--- config.mk ---
export PLATFORM = ihp-sg13g2
export DESIGN_NAME = encoder_8para3_rr
export DESIGN_NICKNAME = d
export VERILOG_FILES = /design/src/rtl/encoder_8para3_rr_pkg.sv /design/src/rtl/encoder_8para3_rr_rr_pick8.sv /design/src/rtl/encoder_8para3_rr.sv
export SDC_FILE = /design/constraint.sdc
export NUM_CORES = 1
export LEC_CHECK = 0
export BUFFER_PORTS_ARGS = -buffer_cell sg13g2_buf_4
export CORE_ASPECT_RATIO = 1.1
export CORE_MARGIN = 24
export CORE_UTILIZATION = 45
export DETAILED_ROUTE_END_ITERATION = 8
export GPL_TIMING_DRIVEN = 0
export PLACE_DENSITY = 0.66
export SYNTH_ARGS = -nofsm -noshare
export SYNTH_HDL_FRONTEND = slang
export SYNTH_SLANG_ARGS = --single-unit
--- constraint.sdc ---
create_clock -name clk -period 2.54 [get_ports clk]
set_clock_uncertainty 0.1 [all_clocks]
set_input_delay 0.635 -clock clk [delete_from_list [all_inputs] [get_ports clk]]
set_output_delay 0.635 -clock clk [all_outputs]
set_load 0.05 [all_outputs]
--- src/rtl/encoder_8para3_rr_pkg.sv ---
// Shared constants, FSM state type and popcount helper for the 8-to-3
// round-robin request encoder.
package encoder_8para3_rr_pkg;

    localparam int N_LINES = 8;
    localparam int CODE_W  = 3;
    localparam int CNT_W   = 4;

    typedef enum logic {
        IDLE  = 1'b0,
        OFFER = 1'b1
    } enc_state_e;

    function automatic logic [CNT_W-1:0] popcount8(input logic [N_LINES-1:0] v);
        logic [CNT_W-1:0] c;
        c = '0;
        for (int i = 0; i < N_LINES; i++) begin
            c = c + {{(CNT_W-1){1'b0}}, v[i]};
        end
        return c;
    endfunction

endpackage

--- src/rtl/encoder_8para3_rr_rr_pick8.sv ---
// Combinational rotating-priority picker: first set bit of pending_i
// scanning upward from ptr_i, wrapping mod 8.
module rr_pick8
    import encoder_8para3_rr_pkg::*;
(
    input  logic [N_LINES-1:0] pending_i,
    input  logic [CODE_W-1:0]  ptr_i,
    output logic               any_o,
    output logic [CODE_W-1:0]  idx_o
);

    logic [2*N_LINES-1:0] dbl;
    logic [N_LINES-1:0]   rot;
    logic [CODE_W-1:0]    off;

    // Rotate so the ptr line lands at bit 0; the lowest set bit of rot is
    // then the offset from ptr of the winning line.
    always_comb begin
        dbl = {pending_i, pending_i} >> ptr_i;
        rot = dbl[N_LINES-1:0];
        off = '0;
        for (int j = N_LINES - 1; j >= 0; j--) begin
            if (rot[j]) begin
                off = CODE_W'(j);
            end
        end
        any_o = |pending_i;
        idx_o = ptr_i + off;
    end

endmodule

--- src/rtl/encoder_8para3_rr.sv ---
// Sequential 8-to-3 request encoder: sticky pending lines, round-robin
// grant, binary index offered on a valid/ready handshake.
module encoder_8para3_rr
    import encoder_8para3_rr_pkg::*;
#(
    parameter int unsigned RESET_PTR = 0
) (
    input  logic               clk,
    input  logic               rst_n,
    input  logic [N_LINES-1:0] req_i,
    input  logic               ready_i,
    output logic               valid_o,
    output logic [CODE_W-1:0]  code_o,
    output logic [CNT_W-1:0]   count_o,
    output logic               drop_o
);

    enc_state_e          state_q;
    logic [N_LINES-1:0]  pending_q, pending_d;
    logic [CODE_W-1:0]   ptr_q;
    logic                valid_q;
    logic [CODE_W-1:0]   code_q;
    logic [CNT_W-1:0]    count_q, count_d;
    logic                drop_q, drop_d;

    logic                accept;
    logic [N_LINES-1:0]  clr_mask;
    logic                pick_any;
    logic [CODE_W-1:0]   pick_idx;

    // Picks only from registered pending, so late arrivals never preempt.
    rr_pick8 u_pick (
        .pending_i (pending_q),
        .ptr_i     (ptr_q),
        .any_o     (pick_any),
        .idx_o     (pick_idx)
    );

    // A same-edge re-request of the line being accepted keeps it pending
    // and is not counted as a drop.
    always_comb begin
        accept   = (state_q == OFFER) && ready_i;
        clr_mask = '0;
        if (accept) begin
            clr_mask[code_q] = 1'b1;
        end
        pending_d = (pending_q & ~clr_mask) | req_i;
        drop_d    = |(req_i & pending_q & ~clr_mask);
        count_d   = popcount8(pending_d);
    end

    always_ff @(posedge clk or negedge rst_n) begin
        if (!rst_n) begin
            state_q   <= IDLE;
            pending_q <= '0;
            ptr_q     <= CODE_W'(RESET_PTR);
            valid_q   <= 1'b0;
            code_q    <= '0;
            count_q   <= '0;
            drop_q    <= 1'b0;
        end else begin
            pending_q <= pending_d;
            count_q   <= count_d;
            drop_q    <= drop_d;
            case (state_q)
                IDLE: begin
                    if (pick_any) begin
                        code_q  <= pick_idx;
                        valid_q <= 1'b1;
                        state_q <= OFFER;
                    end
                end
                OFFER: begin
                    if (ready_i) begin
                        ptr_q   <= code_q + 3'd1;
                        valid_q <= 1'b0;
                        state_q <= IDLE;
                    end
                end
                default: state_q <= IDLE;
            endcase
        end
    end

    assign valid_o = valid_q;
    assign code_o  = code_q;
    assign count_o = count_q;
    assign drop_o  = drop_q;

endmodule

==> results of run 1 <==
-- routing by layer --
| metal | part of all wire, % | routed length (µm) |
|---|---|---|
| Metal3 | 41 | 2320 |
| Metal2 | 56 | 3150 |
| Metal4 | 3.5 | 198 |
| Metal5 | 0 | 0 |
-- cells in the mapped netlist (all sizes together) --
library cell / instances / area share, %
xor2: 4 / 2.0
dfrbpq: 21 / 35
buf: 5 / 1.9
nand4: 4 / 1.5
a21o: 3 / 1.3
inv: 14 / 2.6
xnor2: 11 / 5.4
nand2: 13 / 3.2
nor2b: 4 / 1.2
a22oi: 4 / 1.5
a21oi: 15 / 5.0
and3: 1 / 0.43
or3: 3 / 1.3
nand3: 3 / 0.93
o21ai: 13 / 4.0
nor4: 3 / 1.1
nand3b: 5 / 2.2
nor3: 6 / 1.9
or2: 5 / 1.5
or4: 2 / 0.99
a221oi: 4 / 2.0
nor2: 22 / 5.4
nand2b: 8 / 2.5
and2: 10 / 3.1
mux2: 19 / 12
-- state kept, by name, summed over array words and instances (netlist names) --
| register | cells |
|---|---|
| pending_q | 8 |
| count_o | 4 |
| code_o | 3 |
| ptr_q | 3 |
| drop_o | 1 |
| state_q | 1 |
| valid_o | 1 |
-- final timing paths --
kind                                from          to
max in group asynchronous          rst_n   code_o[0]
worst max register to register  ptr_q[2]   code_o[2]
worst max-delay path             ready_i  count_o[1]
worst min-delay path             valid_o     valid_o
min in group asynchronous          rst_n    ptr_q[2]
worst min register to register   valid_o     valid_o
-- worst max-delay path: cells and delay by family --
kind | cells | cell delay (ns)
and+or+nand+nor | 4 | 0.62
xor gates and xnor gates | 4 | 0.63
AOI/OAI and AO/OA | 1 | 0.14
buffers and inverters | 1 | 0.08
-- power breakdown --
| group | internal (mW) | switching (mW) | total, mW |
|---|---|---|---|
| Sequential | 0.549 | 0.0479 | 0.597 |
| Combinational | 0.313 | 0.372 | 0.685 |
| Clock | 0.0760 | 0.0747 | 0.151 |
-- per-stage QoR --
| step | area, µm² | hold WS, ns |
|---|---|---|
| after floorplan | 2930 | 0.214 |
| after global placement | 3210 | 0.206 |
| after detailed placement | 3260 | 0.215 |
| after CTS | 3350 | 0.228 |
| after global routing | 3350 | 0.236 |
| final | 3350 | 0.225 |
-- cell families after synthesis --
kind of cell | after synthesis
compound gates | 39
xor+xnor | 15
simple gates | 89
buf+inv | 19
flops | 21
mux | 19
-- final cells by class --
type / instances / area (µm²) / area share, %
buffer: 5 / 56.2 / 1.68
clock inverter: 3 / 16.3 / 0.487
timing repair buffer: 27 / 334 / 9.96
inverter: 14 / 76.2 / 2.27
sequential: 21 / 1030 / 30.7
clock buffer: 5 / 72.6 / 2.16
multi-input combinational: 162 / 1770 / 52.8
==> impl_results.md, run 1 <==
* Status: finished clean
* Share of cells above drive strength 1 at 12.7%
* Number of synthesized register bits at 21
* Die area at 0.0166 mm²
* Crit path kind: in2reg
* DRC viols at 0
* # IOs at 20
* Syn Area/Cell at 14.5 µm²
* Post-synthesis cell count at 202
* Hold crit path type: reg2reg
* Placed Cells at 229
* Syn nets at 213
* Endpoints failing setup at 0
* Mux cell area share after synthesis at 11.8%
* Gr usage total at 4.94%
* Worst Path Max Fanout at 5
* Skew-Pair Late Insertion Delay at 0.19 ns
* Tap cells at 0
* Largest stage delay, worst path at 0.22 ns
* Routability cong. at 0.466
* Worst-path cell chain: buf_4, nand3b_1, or3_1, a21oi_2, xnor2_1, xnor2_1, xor2_1, or3_1, nand4_1, xor2_1
* Chip Width at 125 µm
* Setup ws final at 0.400 ns
* Commonest non-fill, non-tap cells in the layout: 24 x buf_4, 22 x nor2_1, 21 x dfrbpq_1
* Antenna fix cells at 0
* TritonCTS buffer count at 5
* Initial antenna violation count at 0
* Maximum VDD drop at 4710 µV
* Max-fanout violation count at 0
* Total grt overflow at 0
* Compound-cell area share of the yosys netlist at 13.8%
* Worst hold path cell count at 2
* Most common cell after layout, fill and taps aside: buf_4
* Synthesis Warnings at 1
* Metal3 layer usage reported by global route at 7.24%
* Largest family of logic cells by synthesized area: simple AND/OR/NAND/NOR gates
* Distinct cells, synth at 29
* Final Hold Viols at 0
* Max_slew headroom at 90.8%
* Pre-Repair DR Iteration Count at 4
* RSZ-0062 raised after global routing: false
* DIE HEIGHT at 133 µm
* XOR/XNOR Fraction of Synth Area at 7.43%
* Sinks on Clock Net at 21
* Sequential area share after synthesis at 35.1%
* Mapped Area at 0.00293 mm²
* Largest net degree at the start of global routing at 9
* DRT Wirelength at 5670 µm
* Final worst-path cycle share at 84.2%
* Fillers at 356
* Htree depth at 2
* Post-DP HPWL at 4690 µm
* Layout Cells excl Fill at 237
* Setup bufs post-CTS at 0
* Vias in the first global route at 1558
* Std-Cell Rows at 21
* CP arrival at 2.10 ns
* Critical Path Sink Type: flip-flop
* GRT Metal2 Usage at 13.3%
* F_max at 0.467 GHz
* Initial Util at 48.1%
* Startpoint Class: input port
* Fin crit period at 2.14 ns
* Place WS at 0.212 ns
* Final Core Density at 55.0%
* Hold buffer count at cts at 0
* Initial DRC count at 69
* GR Util Metal4 at 0%
* R2r worst-path depth at 11
* Via density at 6.40
* Routed vias at 1517
* Synth-to-layout area growth at 14.4%
* Core Region at 0.00610 mm²
* Overall Power at 1.43 mW
* Power per cell area at 427 mW/mm²
* Post-cts repair resize count at 0
* Max-Cap Viols at 0
* Global-route wire length before repair at 9390 µm
* R2r setup slk at 0.51 ns
* Critical Path Slowest Stage Cell: xor2_1
* Clock Path Buffers at 2
* Clk slew on worst S/H paths at 0.04 ns
* Tightest Pin Transition at 0.231 ns
* Worst Path Required at 2.50 ns
* Slew Viols, Final at 0
* Simple logic cell fraction of the synthesized area at 27.3%
* Drt wl/cell at 23.9 µm
* Leak Pwr at 187 nW
* Port Buffers at 19
* Setup_tns at 0 ns
* Antenna Nets Post-Route at 0
* GRT Max-Usage Layer: Metal2
* Nets at 247
* CTS tree: done
* Clock Tree Root: buf_4
(Power assumes the default switching activity.)
==> run 2, diff against run 1 <==
- PLACE_DENSITY: 0.66 -> 0.69
- clock period: 2.54 -> 1.93 ns (I/O delays scaled with it)
==> run 2 against run 1 <==
Against the previous run:
- register-to-register slack got worse by 0.47 ns
- non-clock buffer count rose by 14
- die area did not move
- worst hold slack improved by 0.0035 ns
- clock power rose by 31%
- worst setup slack got worse by 0.36 ns
- sequential share of layout area fell by 1.5 points
- clock-buffer cell count did not move
- flip-flop and latch count did not move
- final cell count rose by 5.9%
- first-iteration DRC count rose by 23%
==> impl_results.md, run 2 (synthesis results as in run 1) <==
* Status: finished clean
* Reg with most FFs: pending_q
* Endpoints failing setup at 0 (unchanged)
* CTS tree: done
* Initial Util at 48.1% (unchanged)
* Fillers at 346 (-2.8%)
* Antenna Nets Post-Route at 0 (unchanged)
* Tap cells at 0 (unchanged)
* # IOs at 20 (unchanged)
* Setup ws final at 0.0381 ns (-0.362 ns)
* Worst Path Required at 1.90 ns (-0.60 ns)
* Htree depth at 2 (unchanged)
* Worst Path Max Fanout at 8 (+3)
* DRT Wirelength at 5820 µm (+2.7%)
* Routed vias at 1555 (+2.5%)
* Reg power frac at 40.0% (-1.7 points)
* Clock Power Share at 10.1% (-0.4 points)
* Pre-Repair DR Iteration Count at 4 (unchanged)
* Max FFs per register at 8 (unchanged)
* Gr usage total at 4.84% (-0.10 points)
* Synth-to-layout area growth at 20.6%
* Clock Tree Root: buf_4
* Share of cells above drive strength 1 at 19.1% (+6.5 points)
* Largest stage delay, worst path at 0.22 ns (about the same)
* Chip Width at 125 µm (unchanged)
* Worst setup path start: ptr_q[2]
* Routability cong. at 0.453 (-2.7%)
* Max-fanout violation count at 0 (unchanged)
* Switching share of total power at 34.5% (about the same)
* F_max at 0.529 GHz
* Commonest non-fill, non-tap cells in the layout: 24 x buf_4, 20 x nor2_1, 19 x dfrbpq_1
* Leak Pwr at 179 nW (-4.0%)
* Power per cell area at 557 mW/mm² (+30%)
* Die area at 0.0166 mm² (unchanged)
* Worst hold path cell count at 2 (unchanged)
* Global-route wire length before repair at 9250 µm (-1.4%)
* Clk slew on worst S/H paths at 0.04 ns (about the same)
* Antenna fix cells at 0 (unchanged)
* Initial DRC count at 85 (+23%)
* Max_slew headroom at 90.4% (-0.38 points)
* Largest net degree at the start of global routing at 9 (unchanged)
* Final worst-path cycle share at 98.0%
* R2r setup slk at 0.04 ns (-0.47 ns)
* Tightest Pin Transition at 0.241 ns (+0.00940 ns)
* Pint at 1.29 mW (+37%)
* Layout Cells excl Fill at 251 (+5.9%)
* Crit path kind: reg2reg
* Worst-path cell chain: buf_2, buf_8, mux2_1, a22oi_1, nand4_1, a221oi_1, buf_2, nor2_2, a221oi_1, xnor2_1, mux2_1
* Maximum VDD drop at 4410 µV (-6.5%)
* TritonCTS buffer count at 5 (unchanged)
* Comb power frac at 49.9% (+2.1 points)
* Total grt overflow at 0 (unchanged)
* Max-Cap Viols at 0 (unchanged)
* Hold crit path type: reg2reg
* Core Region at 0.00610 mm² (unchanged)
* Vias in the first global route at 1568 (+0.64%)
* Std-Cell Rows at 21 (unchanged)
* Fin crit period at 1.89 ns
* Worst Setup EP: code_o[2]
* CP arrival at 1.86 ns (-0.24 ns)
* DRC viols at 0 (unchanged)
* Critical Path Sink Type: flip-flop
* Most common cell after layout, fill and taps aside: buf_4
* Drt wl/cell at 23.2 µm (-3.1%)
* Sinks on Clock Net at 21 (unchanged)
* Via density at 6.20 (-3.2%)
* Place WS at -0.241 ns (-0.453 ns)
* Placed Cells at 229 (unchanged)
* Slew Viols, Final at 0 (unchanged)
* Clock Path Buffers at 2 (unchanged)
* Nets at 261 (+5.7%)
* DIE HEIGHT at 133 µm (unchanged)
* Initial antenna violation count at 0 (unchanged)
* R2r worst-path depth at 11 (unchanged)
* Skew-Pair Late Insertion Delay at 0.19 ns (about the same)
* Critical Path Slowest Stage Cell: dfrbpq_2
* Switch Pwr at 0.678 mW (+37%)
* Startpoint Class: flip-flop
* Final Hold Viols at 0 (unchanged)
* Port Buffers at 19 (unchanged)
* Post-DP HPWL at 4470 µm (-4.6%)
* Origin of the critical flop-to-flop path: ptr_q[2]
* R2R Path End: code_o[2]
run 2: metrics by stage:
| stage | setup TNS (ns) | util [%] | hold slack [ns] | total power [mW] | instance area (µm²) |
|---|---|---|---|---|---|
| 2_1_floorplan | 0 | - | 0.214 | 1.45 | 2930 |
| 3_3_place_gp | -0.460 | 52.6 | 0.209 | 1.66 | 3210 |
| 3_5_place_dp | -0.697 | 53.5 | 0.214 | 1.69 | 3260 |
| 4_1_cts | 0 | 55.6 | 0.233 | 1.91 | 3390 |
| 5_1_grt | -0.212 | 57.9 | 0.259 | 2.09 | 3530 |
| 6_report | 0 | 57.9 | 0.228 | 1.97 | 3530 |
run 2: what timing repair did:
item                                    in CTS  in global routing
endpoints found under the hold margin        0                  0
gates resized for setup                      2                 17
hold buffers                                 0                  0
pin swaps                                    2                 16
setup buffers                                3                 11
endpoints found under the setup margin       4                  4
cloned                                       0                  0
run 2: worst min path at each step:
| stage | startpoint | to | slack [ns] |
|---|---|---|---|
| floorplan | state_q | valid_o | 0.21 |
| global placement | valid_o | valid_o | 0.21 |
| detailed placement | valid_o | valid_o | 0.21 |
| CTS | valid_o | valid_o | 0.23 |
| global route | valid_o | valid_o | 0.26 |
| finish | valid_o | valid_o | 0.23 |
run 2: power by group through the flow:
stage / Sequential [mW] / Clock, mW / Combinational [mW]
final: 0.786 / 0.198 / 0.982
after global routing: 0.796 / 0.221 / 1.07
after CTS: 0.783 / 0.203 / 0.923
after detailed placement: 0.790 / 0 / 0.901
after global placement: 0.799 / 0 / 0.861
after floorplan: 0.889 / 0 / 0.556
run 2: final cells by class:
| cell class | count | area [µm²] | share of cell area [%] |
|---|---|---|---|
| clock buffer | 5 | 72.6 | 2.05 |
| clock inverter | 3 | 16.3 | 0.462 |
| timing repair buffer | 41 | 461 | 13.0 |
| multi-input combinational | 162 | 1810 | 51.4 |
| buffer | 5 | 56.2 | 1.59 |
| sequential | 21 | 1030 | 29.2 |
| inverter | 14 | 79.8 | 2.26 |
run 2: worst max-delay path, delay by kind of cell, from the launching register on:
kind | cells | cell delay [ns]
multiplexers | 2 | 0.31
buffers and inverters | 3 | 0.32
AO/OA/AOI/OAI | 3 | 0.46
XOR/XNOR | 1 | 0.16
AND/OR/NAND/NOR | 2 | 0.20
flip-flops | 1 | 0.22
run 2: routing by layer:
metal	vias to the layer above	wire, µm	global-route usage [%]
Metal4	0	230	0
Metal2	700	3380	13.0
Metal3	41	2210	7.11
Metal1	814	-	-
Metal5	-	0	0
